[config.mk]
export PLATFORM = asap7
export DESIGN_NAME = instruction_sram_axi_bridge_flat
export DESIGN_NICKNAME = d
export VERILOG_FILES = /design/src/rtl/instruction_sram_axi_bridge_if.sv /design/src/rtl/instruction_sram_axi_bridge.sv /design/src/flat_wrapper.sv
export SDC_FILE = /design/constraint.sdc
export NUM_CORES = 1
export LEC_CHECK = 0
export BUFFER_PORTS_ARGS = -buffer_cell BUFx4_ASAP7_75t_R
export CAP_MARGIN = 20
export CORE_AREA = 1 1 9 9.2
export CORNER = BC
export CTS_BUF_LIST = BUFx16f_ASAP7_75t_R
export CTS_CLUSTER_SIZE = 16
export DETAILED_ROUTE_END_ITERATION = 10
export DIE_AREA = 0 0 10 10.2
export HOLD_SLACK_MARGIN = 8.0
export PLACE_DENSITY = 0.94
export SLEW_MARGIN = 10
export SYNTH_ARGS = -nofsm -noshare
export SYNTH_HDL_FRONTEND = slang
export SYNTH_SLANG_ARGS = --single-unit
[constraint.sdc]
# times in ps, capacitances in fF
create_clock -name clock -period 450 [get_ports clock]
set_clock_uncertainty 5 [all_clocks]
set_input_delay 0 -clock clock [delete_from_list [all_inputs] [get_ports clock]]
set_output_delay 0 -clock clock [all_outputs]
set_load 0.5 [all_outputs]
[src/rtl/instruction_sram_axi_bridge_if.sv]
// Bus bundles for the instruction fetch bridge.
// instruction_sram_if : sram-like fetch port between the IF stage (master)
//                       and the bridge (slave).
// instruction_axi_rd_if : AXI4 AR/R channel pair between the bridge (master)
//                         and the interconnect (slave).

interface instruction_sram_if #(
    parameter int ADDRESS_WIDTH = 32
);
    logic                     instruction_ram_request;
    logic                     instruction_ram_write;
    logic [1:0]               instruction_ram_size;
    logic [ADDRESS_WIDTH-1:0] instruction_ram_address;
    logic                     instruction_ram_address_ready;
    logic                     instruction_ram_data_ready;
    logic [ADDRESS_WIDTH-1:0] instruction_ram_read_data;

    // IF stage view
    modport master (
        output instruction_ram_request,
        output instruction_ram_write,
        output instruction_ram_size,
        output instruction_ram_address,
        input  instruction_ram_address_ready,
        input  instruction_ram_data_ready,
        input  instruction_ram_read_data
    );

    // Bridge view
    modport slave (
        input  instruction_ram_request,
        input  instruction_ram_write,
        input  instruction_ram_size,
        input  instruction_ram_address,
        output instruction_ram_address_ready,
        output instruction_ram_data_ready,
        output instruction_ram_read_data
    );
endinterface

interface instruction_axi_rd_if #(
    parameter int ADDRESS_WIDTH = 32
);
    logic [3:0]               arid;
    logic [ADDRESS_WIDTH-1:0] araddr;
    logic [7:0]               arlen;
    logic [2:0]               arsize;
    logic [1:0]               arburst;
    logic                     arvalid;
    logic                     arready;
    logic [3:0]               rid;
    logic [ADDRESS_WIDTH-1:0] rdata;
    logic [1:0]               rresp;
    logic                     rlast;
    logic                     rvalid;
    logic                     rready;

    // Bridge view
    modport master (
        output arid,
        output araddr,
        output arlen,
        output arsize,
        output arburst,
        output arvalid,
        input  arready,
        input  rid,
        input  rdata,
        input  rresp,
        input  rlast,
        input  rvalid,
        output rready
    );

    // Interconnect view
    modport slave (
        input  arid,
        input  araddr,
        input  arlen,
        input  arsize,
        input  arburst,
        input  arvalid,
        output arready,
        output rid,
        output rdata,
        output rresp,
        output rlast,
        output rvalid,
        input  rready
    );
endinterface

[src/rtl/instruction_sram_axi_bridge.sv]
// Instruction fetch bridge: sram-like request/address_ready/data_ready port
// to AXI4 single-beat reads. Up to MAX_OUTSTANDING fetches in flight, data
// returned in order straight from the R channel with no buffering.

module instruction_sram_axi_bridge #(
    parameter int         MAX_OUTSTANDING = 2,
    parameter logic [3:0] AXI_ID          = 4'h0,
    parameter int         ADDRESS_WIDTH   = 32
) (
    input  logic                 clock,
    input  logic                 reset,
    instruction_sram_if.slave    sram,
    instruction_axi_rd_if.master axi,
    output logic                 bus_error
);

    localparam int CW = $clog2(MAX_OUTSTANDING + 1);
    localparam logic [CW-1:0] MAX_CNT = CW'(MAX_OUTSTANDING);

    typedef enum logic {
        IDLE = 1'b0,
        ADDR = 1'b1
    } ar_state_t;

    ar_state_t                state_reg, state_next;
    logic [ADDRESS_WIDTH-1:0] araddr_reg, araddr_next;
    logic [2:0]               arsize_reg, arsize_next;
    logic [CW-1:0]            count_reg, count_next;
    logic                     bus_error_reg, bus_error_next;

    logic accept;
    logic r_handshake;

    // rid and rlast carry nothing the bridge needs for single-beat in-order reads
    logic unused_axi_bits;
    assign unused_axi_bits = ^{axi.rid, axi.rlast};

    // Accept only from IDLE with room left; gated by reset so it reads 0 while held
    assign accept = reset
                 && (state_reg == IDLE)
                 && sram.instruction_ram_request
                 && !sram.instruction_ram_write
                 && (count_reg < MAX_CNT);

    assign r_handshake = axi.rvalid && axi.rready;

    assign sram.instruction_ram_address_ready = accept;
    assign sram.instruction_ram_data_ready    = r_handshake;
    assign sram.instruction_ram_read_data     = axi.rdata;

    assign axi.arid    = AXI_ID;
    assign axi.araddr  = araddr_reg;
    assign axi.arlen   = 8'd0;
    assign axi.arsize  = arsize_reg;
    assign axi.arburst = 2'b01;
    assign axi.arvalid = (state_reg == ADDR);
    assign axi.rready  = (count_reg != '0);

    assign bus_error = bus_error_reg;

    // AR state machine: latch the request on accept, hold it until arready
    always_comb begin
        state_next  = state_reg;
        araddr_next = araddr_reg;
        arsize_next = arsize_reg;
        case (state_reg)
            IDLE: begin
                if (accept) begin
                    araddr_next = sram.instruction_ram_address;
                    arsize_next = {1'b0, sram.instruction_ram_size};
                    state_next  = ADDR;
                end
            end
            ADDR: begin
                if (axi.arready) begin
                    state_next = IDLE;
                end
            end
            default: state_next = IDLE;
        endcase
    end

    // Outstanding count: +1 on accept, -1 on R handshake, unchanged on both
    always_comb begin
        count_next = count_reg;
        case ({accept, r_handshake})
            2'b10:   count_next = count_reg + CW'(1);
            2'b01:   count_next = count_reg - CW'(1);
            default: count_next = count_reg;
        endcase
    end

    // Sticky error: error response on a returned beat, or any write attempt
    always_comb begin
        bus_error_next = bus_error_reg;
        if (r_handshake && (axi.rresp != 2'b00)) begin
            bus_error_next = 1'b1;
        end
        if (sram.instruction_ram_request && sram.instruction_ram_write) begin
            bus_error_next = 1'b1;
        end
    end

    // State registers; reset drops every in-flight fetch
    always_ff @(posedge clock or negedge reset) begin
        if (!reset) begin
            state_reg     <= IDLE;
            araddr_reg    <= '0;
            arsize_reg    <= 3'b010;
            count_reg     <= '0;
            bus_error_reg <= 1'b0;
        end else begin
            state_reg     <= state_next;
            araddr_reg    <= araddr_next;
            arsize_reg    <= arsize_next;
            count_reg     <= count_next;
            bus_error_reg <= bus_error_next;
        end
    end

endmodule
[src/flat_wrapper.sv]
// flat-port wrapper written by rule: the top's interface ports become plain ports
module instruction_sram_axi_bridge_flat 
#(
    parameter int         MAX_OUTSTANDING = 2,
    parameter logic [3:0] AXI_ID          = 4'h0,
    parameter int         ADDRESS_WIDTH   = 32
)
  (clock, reset, bus_error, sram_instruction_ram_request, sram_instruction_ram_write, sram_instruction_ram_size, sram_instruction_ram_address, sram_instruction_ram_address_ready, sram_instruction_ram_data_ready, sram_instruction_ram_read_data, axi_arid, axi_araddr, axi_arlen, axi_arsize, axi_arburst, axi_arvalid, axi_arready, axi_rid, axi_rdata, axi_rresp, axi_rlast, axi_rvalid, axi_rready);
  instruction_sram_if #(.ADDRESS_WIDTH(ADDRESS_WIDTH)) sram_i ();
  instruction_axi_rd_if #(.ADDRESS_WIDTH(ADDRESS_WIDTH)) axi_i ();
  input  logic clock;
  input  logic reset;
  output logic bus_error;
  input wire logic [$bits(sram_i.instruction_ram_request)-1:0] sram_instruction_ram_request;
  input wire logic [$bits(sram_i.instruction_ram_write)-1:0] sram_instruction_ram_write;
  input wire logic [$bits(sram_i.instruction_ram_size)-1:0] sram_instruction_ram_size;
  input wire logic [$bits(sram_i.instruction_ram_address)-1:0] sram_instruction_ram_address;
  output wire logic [$bits(sram_i.instruction_ram_address_ready)-1:0] sram_instruction_ram_address_ready;
  output wire logic [$bits(sram_i.instruction_ram_data_ready)-1:0] sram_instruction_ram_data_ready;
  output wire logic [$bits(sram_i.instruction_ram_read_data)-1:0] sram_instruction_ram_read_data;
  output wire logic [$bits(axi_i.arid)-1:0] axi_arid;
  output wire logic [$bits(axi_i.araddr)-1:0] axi_araddr;
  output wire logic [$bits(axi_i.arlen)-1:0] axi_arlen;
  output wire logic [$bits(axi_i.arsize)-1:0] axi_arsize;
  output wire logic [$bits(axi_i.arburst)-1:0] axi_arburst;
  output wire logic [$bits(axi_i.arvalid)-1:0] axi_arvalid;
  input wire logic [$bits(axi_i.arready)-1:0] axi_arready;
  input wire logic [$bits(axi_i.rid)-1:0] axi_rid;
  input wire logic [$bits(axi_i.rdata)-1:0] axi_rdata;
  input wire logic [$bits(axi_i.rresp)-1:0] axi_rresp;
  input wire logic [$bits(axi_i.rlast)-1:0] axi_rlast;
  input wire logic [$bits(axi_i.rvalid)-1:0] axi_rvalid;
  output wire logic [$bits(axi_i.rready)-1:0] axi_rready;
  assign sram_i.instruction_ram_request = sram_instruction_ram_request;
  assign sram_i.instruction_ram_write = sram_instruction_ram_write;
  assign sram_i.instruction_ram_size = sram_instruction_ram_size;
  assign sram_i.instruction_ram_address = sram_instruction_ram_address;
  assign sram_instruction_ram_address_ready = sram_i.instruction_ram_address_ready;
  assign sram_instruction_ram_data_ready = sram_i.instruction_ram_data_ready;
  assign sram_instruction_ram_read_data = sram_i.instruction_ram_read_data;
  assign axi_arid = axi_i.arid;
  assign axi_araddr = axi_i.araddr;
  assign axi_arlen = axi_i.arlen;
  assign axi_arsize = axi_i.arsize;
  assign axi_arburst = axi_i.arburst;
  assign axi_arvalid = axi_i.arvalid;
  assign axi_i.arready = axi_arready;
  assign axi_i.rid = axi_rid;
  assign axi_i.rdata = axi_rdata;
  assign axi_i.rresp = axi_rresp;
  assign axi_i.rlast = axi_rlast;
  assign axi_i.rvalid = axi_rvalid;
  assign axi_rready = axi_i.rready;
  instruction_sram_axi_bridge #(.MAX_OUTSTANDING(MAX_OUTSTANDING), .AXI_ID(AXI_ID), .ADDRESS_WIDTH(ADDRESS_WIDTH)) u_core (.clock(clock), .reset(reset), .sram(sram_i), .axi(axi_i), .bus_error(bus_error));
endmodule
==> key figures <==
Status
  • Status: completed

CTS
  • Clock Pin Slew Worst Setup and Hold Paths: between 8 and 9 ps
  • Htree depth: 2
  • Post-CTS Setup Bufs: 0
  • Clk sink count: 38
  • CTS tree: built
  • Cts bufs inserted: 5
  • Clock buffer depth: 2
  • Clk Latency, worst-skew pair: 31 ps
  • Root Driver: BUFx16f

Synth
  • FFs w/ async S/R, synth: 100%
  • Top FF cell, synth: DFFASRHQNx1
  • Syn avg cell area: approximately 0.13 um^2
  • Cells after Synth: around 220
  • Post-synthesis cell type count: 21
  • Sequential element share of the synthesized area: 51.3%
  • Synth Register Bits: 38
  • Mapped cell area: 28.1 um^2
  • Synth warn: 1

Critical path
  • CP Launch Type: flip-flop
  • Critical path arrival: approximately 310 ps
  • Flop2flop setup slack: around 150 ps
  • Max Fanout on Critical Path: 37
  • Worst r2r src: u_core.count_reg[1]
  • Worst Setup End Kind: output pin
  • WS Path Type: reg -> out
  • RR Endpoint: u_core.axi.araddr[23]
  • Critical Path RT: about 450 ps
  • R2R depth: 4

Die
  • FP Rows: 30
  • DIE WIDTH: roughly 10 um
  • Initial core utilization: a little over two fifths
  • Core ar.: about 64 um^2
  • Die height: between 10 and 15 um
  • Die area: slightly above 100 um^2
  • Io pins: 165

STA
  • Final hold violation count: 0
  • Post-route minimum period: 315 ps
  • Fmax: between 3000 and 4000 MHz
  • # setup viols final: 0
  • Tcrit/Tclk final: between 60 and 70%
  • Final TNS setup: 0 ps
  • Final hold slack: about 11 ps
  • Slew margin rel.: 37.6%
  • Least-Margin Pin Slew: approximately 200 ps
  • RSZ-0062 raised after global routing: no
  • Max-slew violation count: 0

Pwr
  • Max IR drop VDD: around 2.8 mV
  • Pwr Total: between 0.0004 and 0.0005 W
  • Comb power frac: about a third
  • Switching share of power: between 20% and 30%
  • Reg power frac: 32.9%
  • Static Leak: between 20 and 25 nW
  • Switching Power: around 0.00012 W
  • Clock Power Share: 32.7%
  • Pwr/cell area: between 9000 and 10000 nW/um^2
  • Internal Pwr Total: about 0.00035 W

Global route
  • Vias in the first global route: approximately 2700
  • Largest net degree at the start of global routing: 39
  • Grt total ovfl: 0
  • Total track usage: 9.08%
  • First-pass GRT wire length: about 1200 um

Routing
  • DR WL/cell: about 1.7 um
  • Top layer in use: M5
  • Via count: between 2000 and 3000
  • M3 WL: between 300 and 400 um
  • WL final: approximately 840 um
  • DRT Pass-1 Iters: 3
  • Antenna Nets Post-Route: 0
  • Initial DRC Count: a little under 80
  • Routed vias/inst: between 5 and 6
  • M2 wire length: 248 um
  • M4 Wirelength: roughly 120 um
  • Residual DRC: 0

Hold path
  • HP Class: in -> reg
  • Worst Hold Launch: axi_arready
  • Hold Path Stages: 5
  • Hold EP: u_core.axi.arvalid

Layout
  • Fraction of layout cells with a size suffix above 1: 53.7%
  • Commonest non-fill, non-tap cell in the layout: BUFx2
  • ANT cells: 0
  • Post-Layout Cell Count: between 500 and 600
  • Layout Nets: roughly 520
  • Final Util: between 70% and 80%
  • Commonest non-fill, non-tap cells in the layout: 144 x BUFx2, 80 x BUFx4, 39 x INVx1, 39 x TIEHIx1, 38 x DFFASRHQNx1
  • Number of flip-flops in the largest register: 32
  • Syn-to-layout area delta: 71.0%

Run
  • MaxCap Viol Count: 0

Placed design
  • Cells after DPL: about 350
  • Post-DP HPWL: 428 um
  • Final GP Congestion: between 0.5 and 0.6
  • Port-buffer cells: 80
==> cell families (layout without fill, tap and decap cells) <==
family	Yosys count	in the layout	synth area share, %
buffers and inverters	96	271	22.1
AOI/OAI and AO/OA	40	40	12.9
and+or+nand+nor	40	40	12.7
DFF	38	38	51.3
other	2	53	0.312
xor gates and xnor gates	1	1	0.571
==> metrics by stage <==
stage / setup WS, ps / area [um^2]
6_report: 135 / 48.0
4_1_cts: 140 / 44.8
5_1_grt: 126 / 48.0
2_1_floorplan: 291 / 30.3
3_3_place_gp: 169 / 35.7
3_5_place_dp: 165 / 35.7
==> cell usage after synthesis (all sizes together), types with 2 or more instances <==
library cell  instances  area (um^2)
INV                  39         1.72
BUF                  57         4.49
DFFASRHQN            38         14.4
AO21                 36         3.15
AND2                  2        0.175
NAND2                 2        0.233
AND3                 33         2.89
==> what timing repair did <==
action	in CTS	in global routing
endpoints found under the hold margin	107	33
resized for setup	0	0
hold buffers	101	43
==> worst max path at each step <==
stage / start / to / slack, ps / cells past startpoint
2_1_floorplan: u_core.count_reg[1] / u_core.axi.araddr[23] / 291 / 5
3_3_place_gp: u_core.count_reg[1] / u_core.count_reg[0] / 169 / 3
3_5_place_dp: u_core.count_reg[1] / u_core.count_reg[0] / 165 / 3
4_1_cts: u_core.count_reg[1] / sram_instruction_ram_address_ready / 140 / 4
5_1_grt: u_core.count_reg[1] / sram_instruction_ram_address_ready / 126 / 4
6_report: u_core.count_reg[1] / sram_instruction_ram_address_ready / 135 / 4
==> final cells by class <==
class / count / area (um^2)
repair buffers: 224 / 18.7
well taps: 60 / 1.75
clock inverters: 3 / 0.160
tie cells: 53 / 2.32
clock buffers: 5 / 1.60
multi-input cells: 81 / 7.36
fillers: 283 / 16.3
inverters: 39 / 1.72
flip-flops and latches: 38 / 14.4
==> power groups by stage <==
stage	registers, W	clock network [W]	logic, W
global placement	0.000156	0	0.000130
detailed placement	0.000156	0	0.000132
floorplan	0.000155	0	0.0000691
global route	0.000156	0.000160	0.000170
CTS	0.000155	0.000157	0.000152
finish	0.000155	0.000154	0.000162
==> worst max-delay path, stage by stage, from the launching register on <==
cell	delay, ps
DFFASRHQNx1	52
AND4x1	106
NAND2x2	76
INVx2	19
BUFx4	22
==> per-layer routing <==
metal / vias up / track usage, %
M7: - / 0
M6: 0 / 0.0641
M5: 0 / 4.50
M4: 99 / 4.85
M3: 292 / 18.9
M2: 1361 / 16.3
M1: 1026 / -
Power figures use the tool's default switching activity.
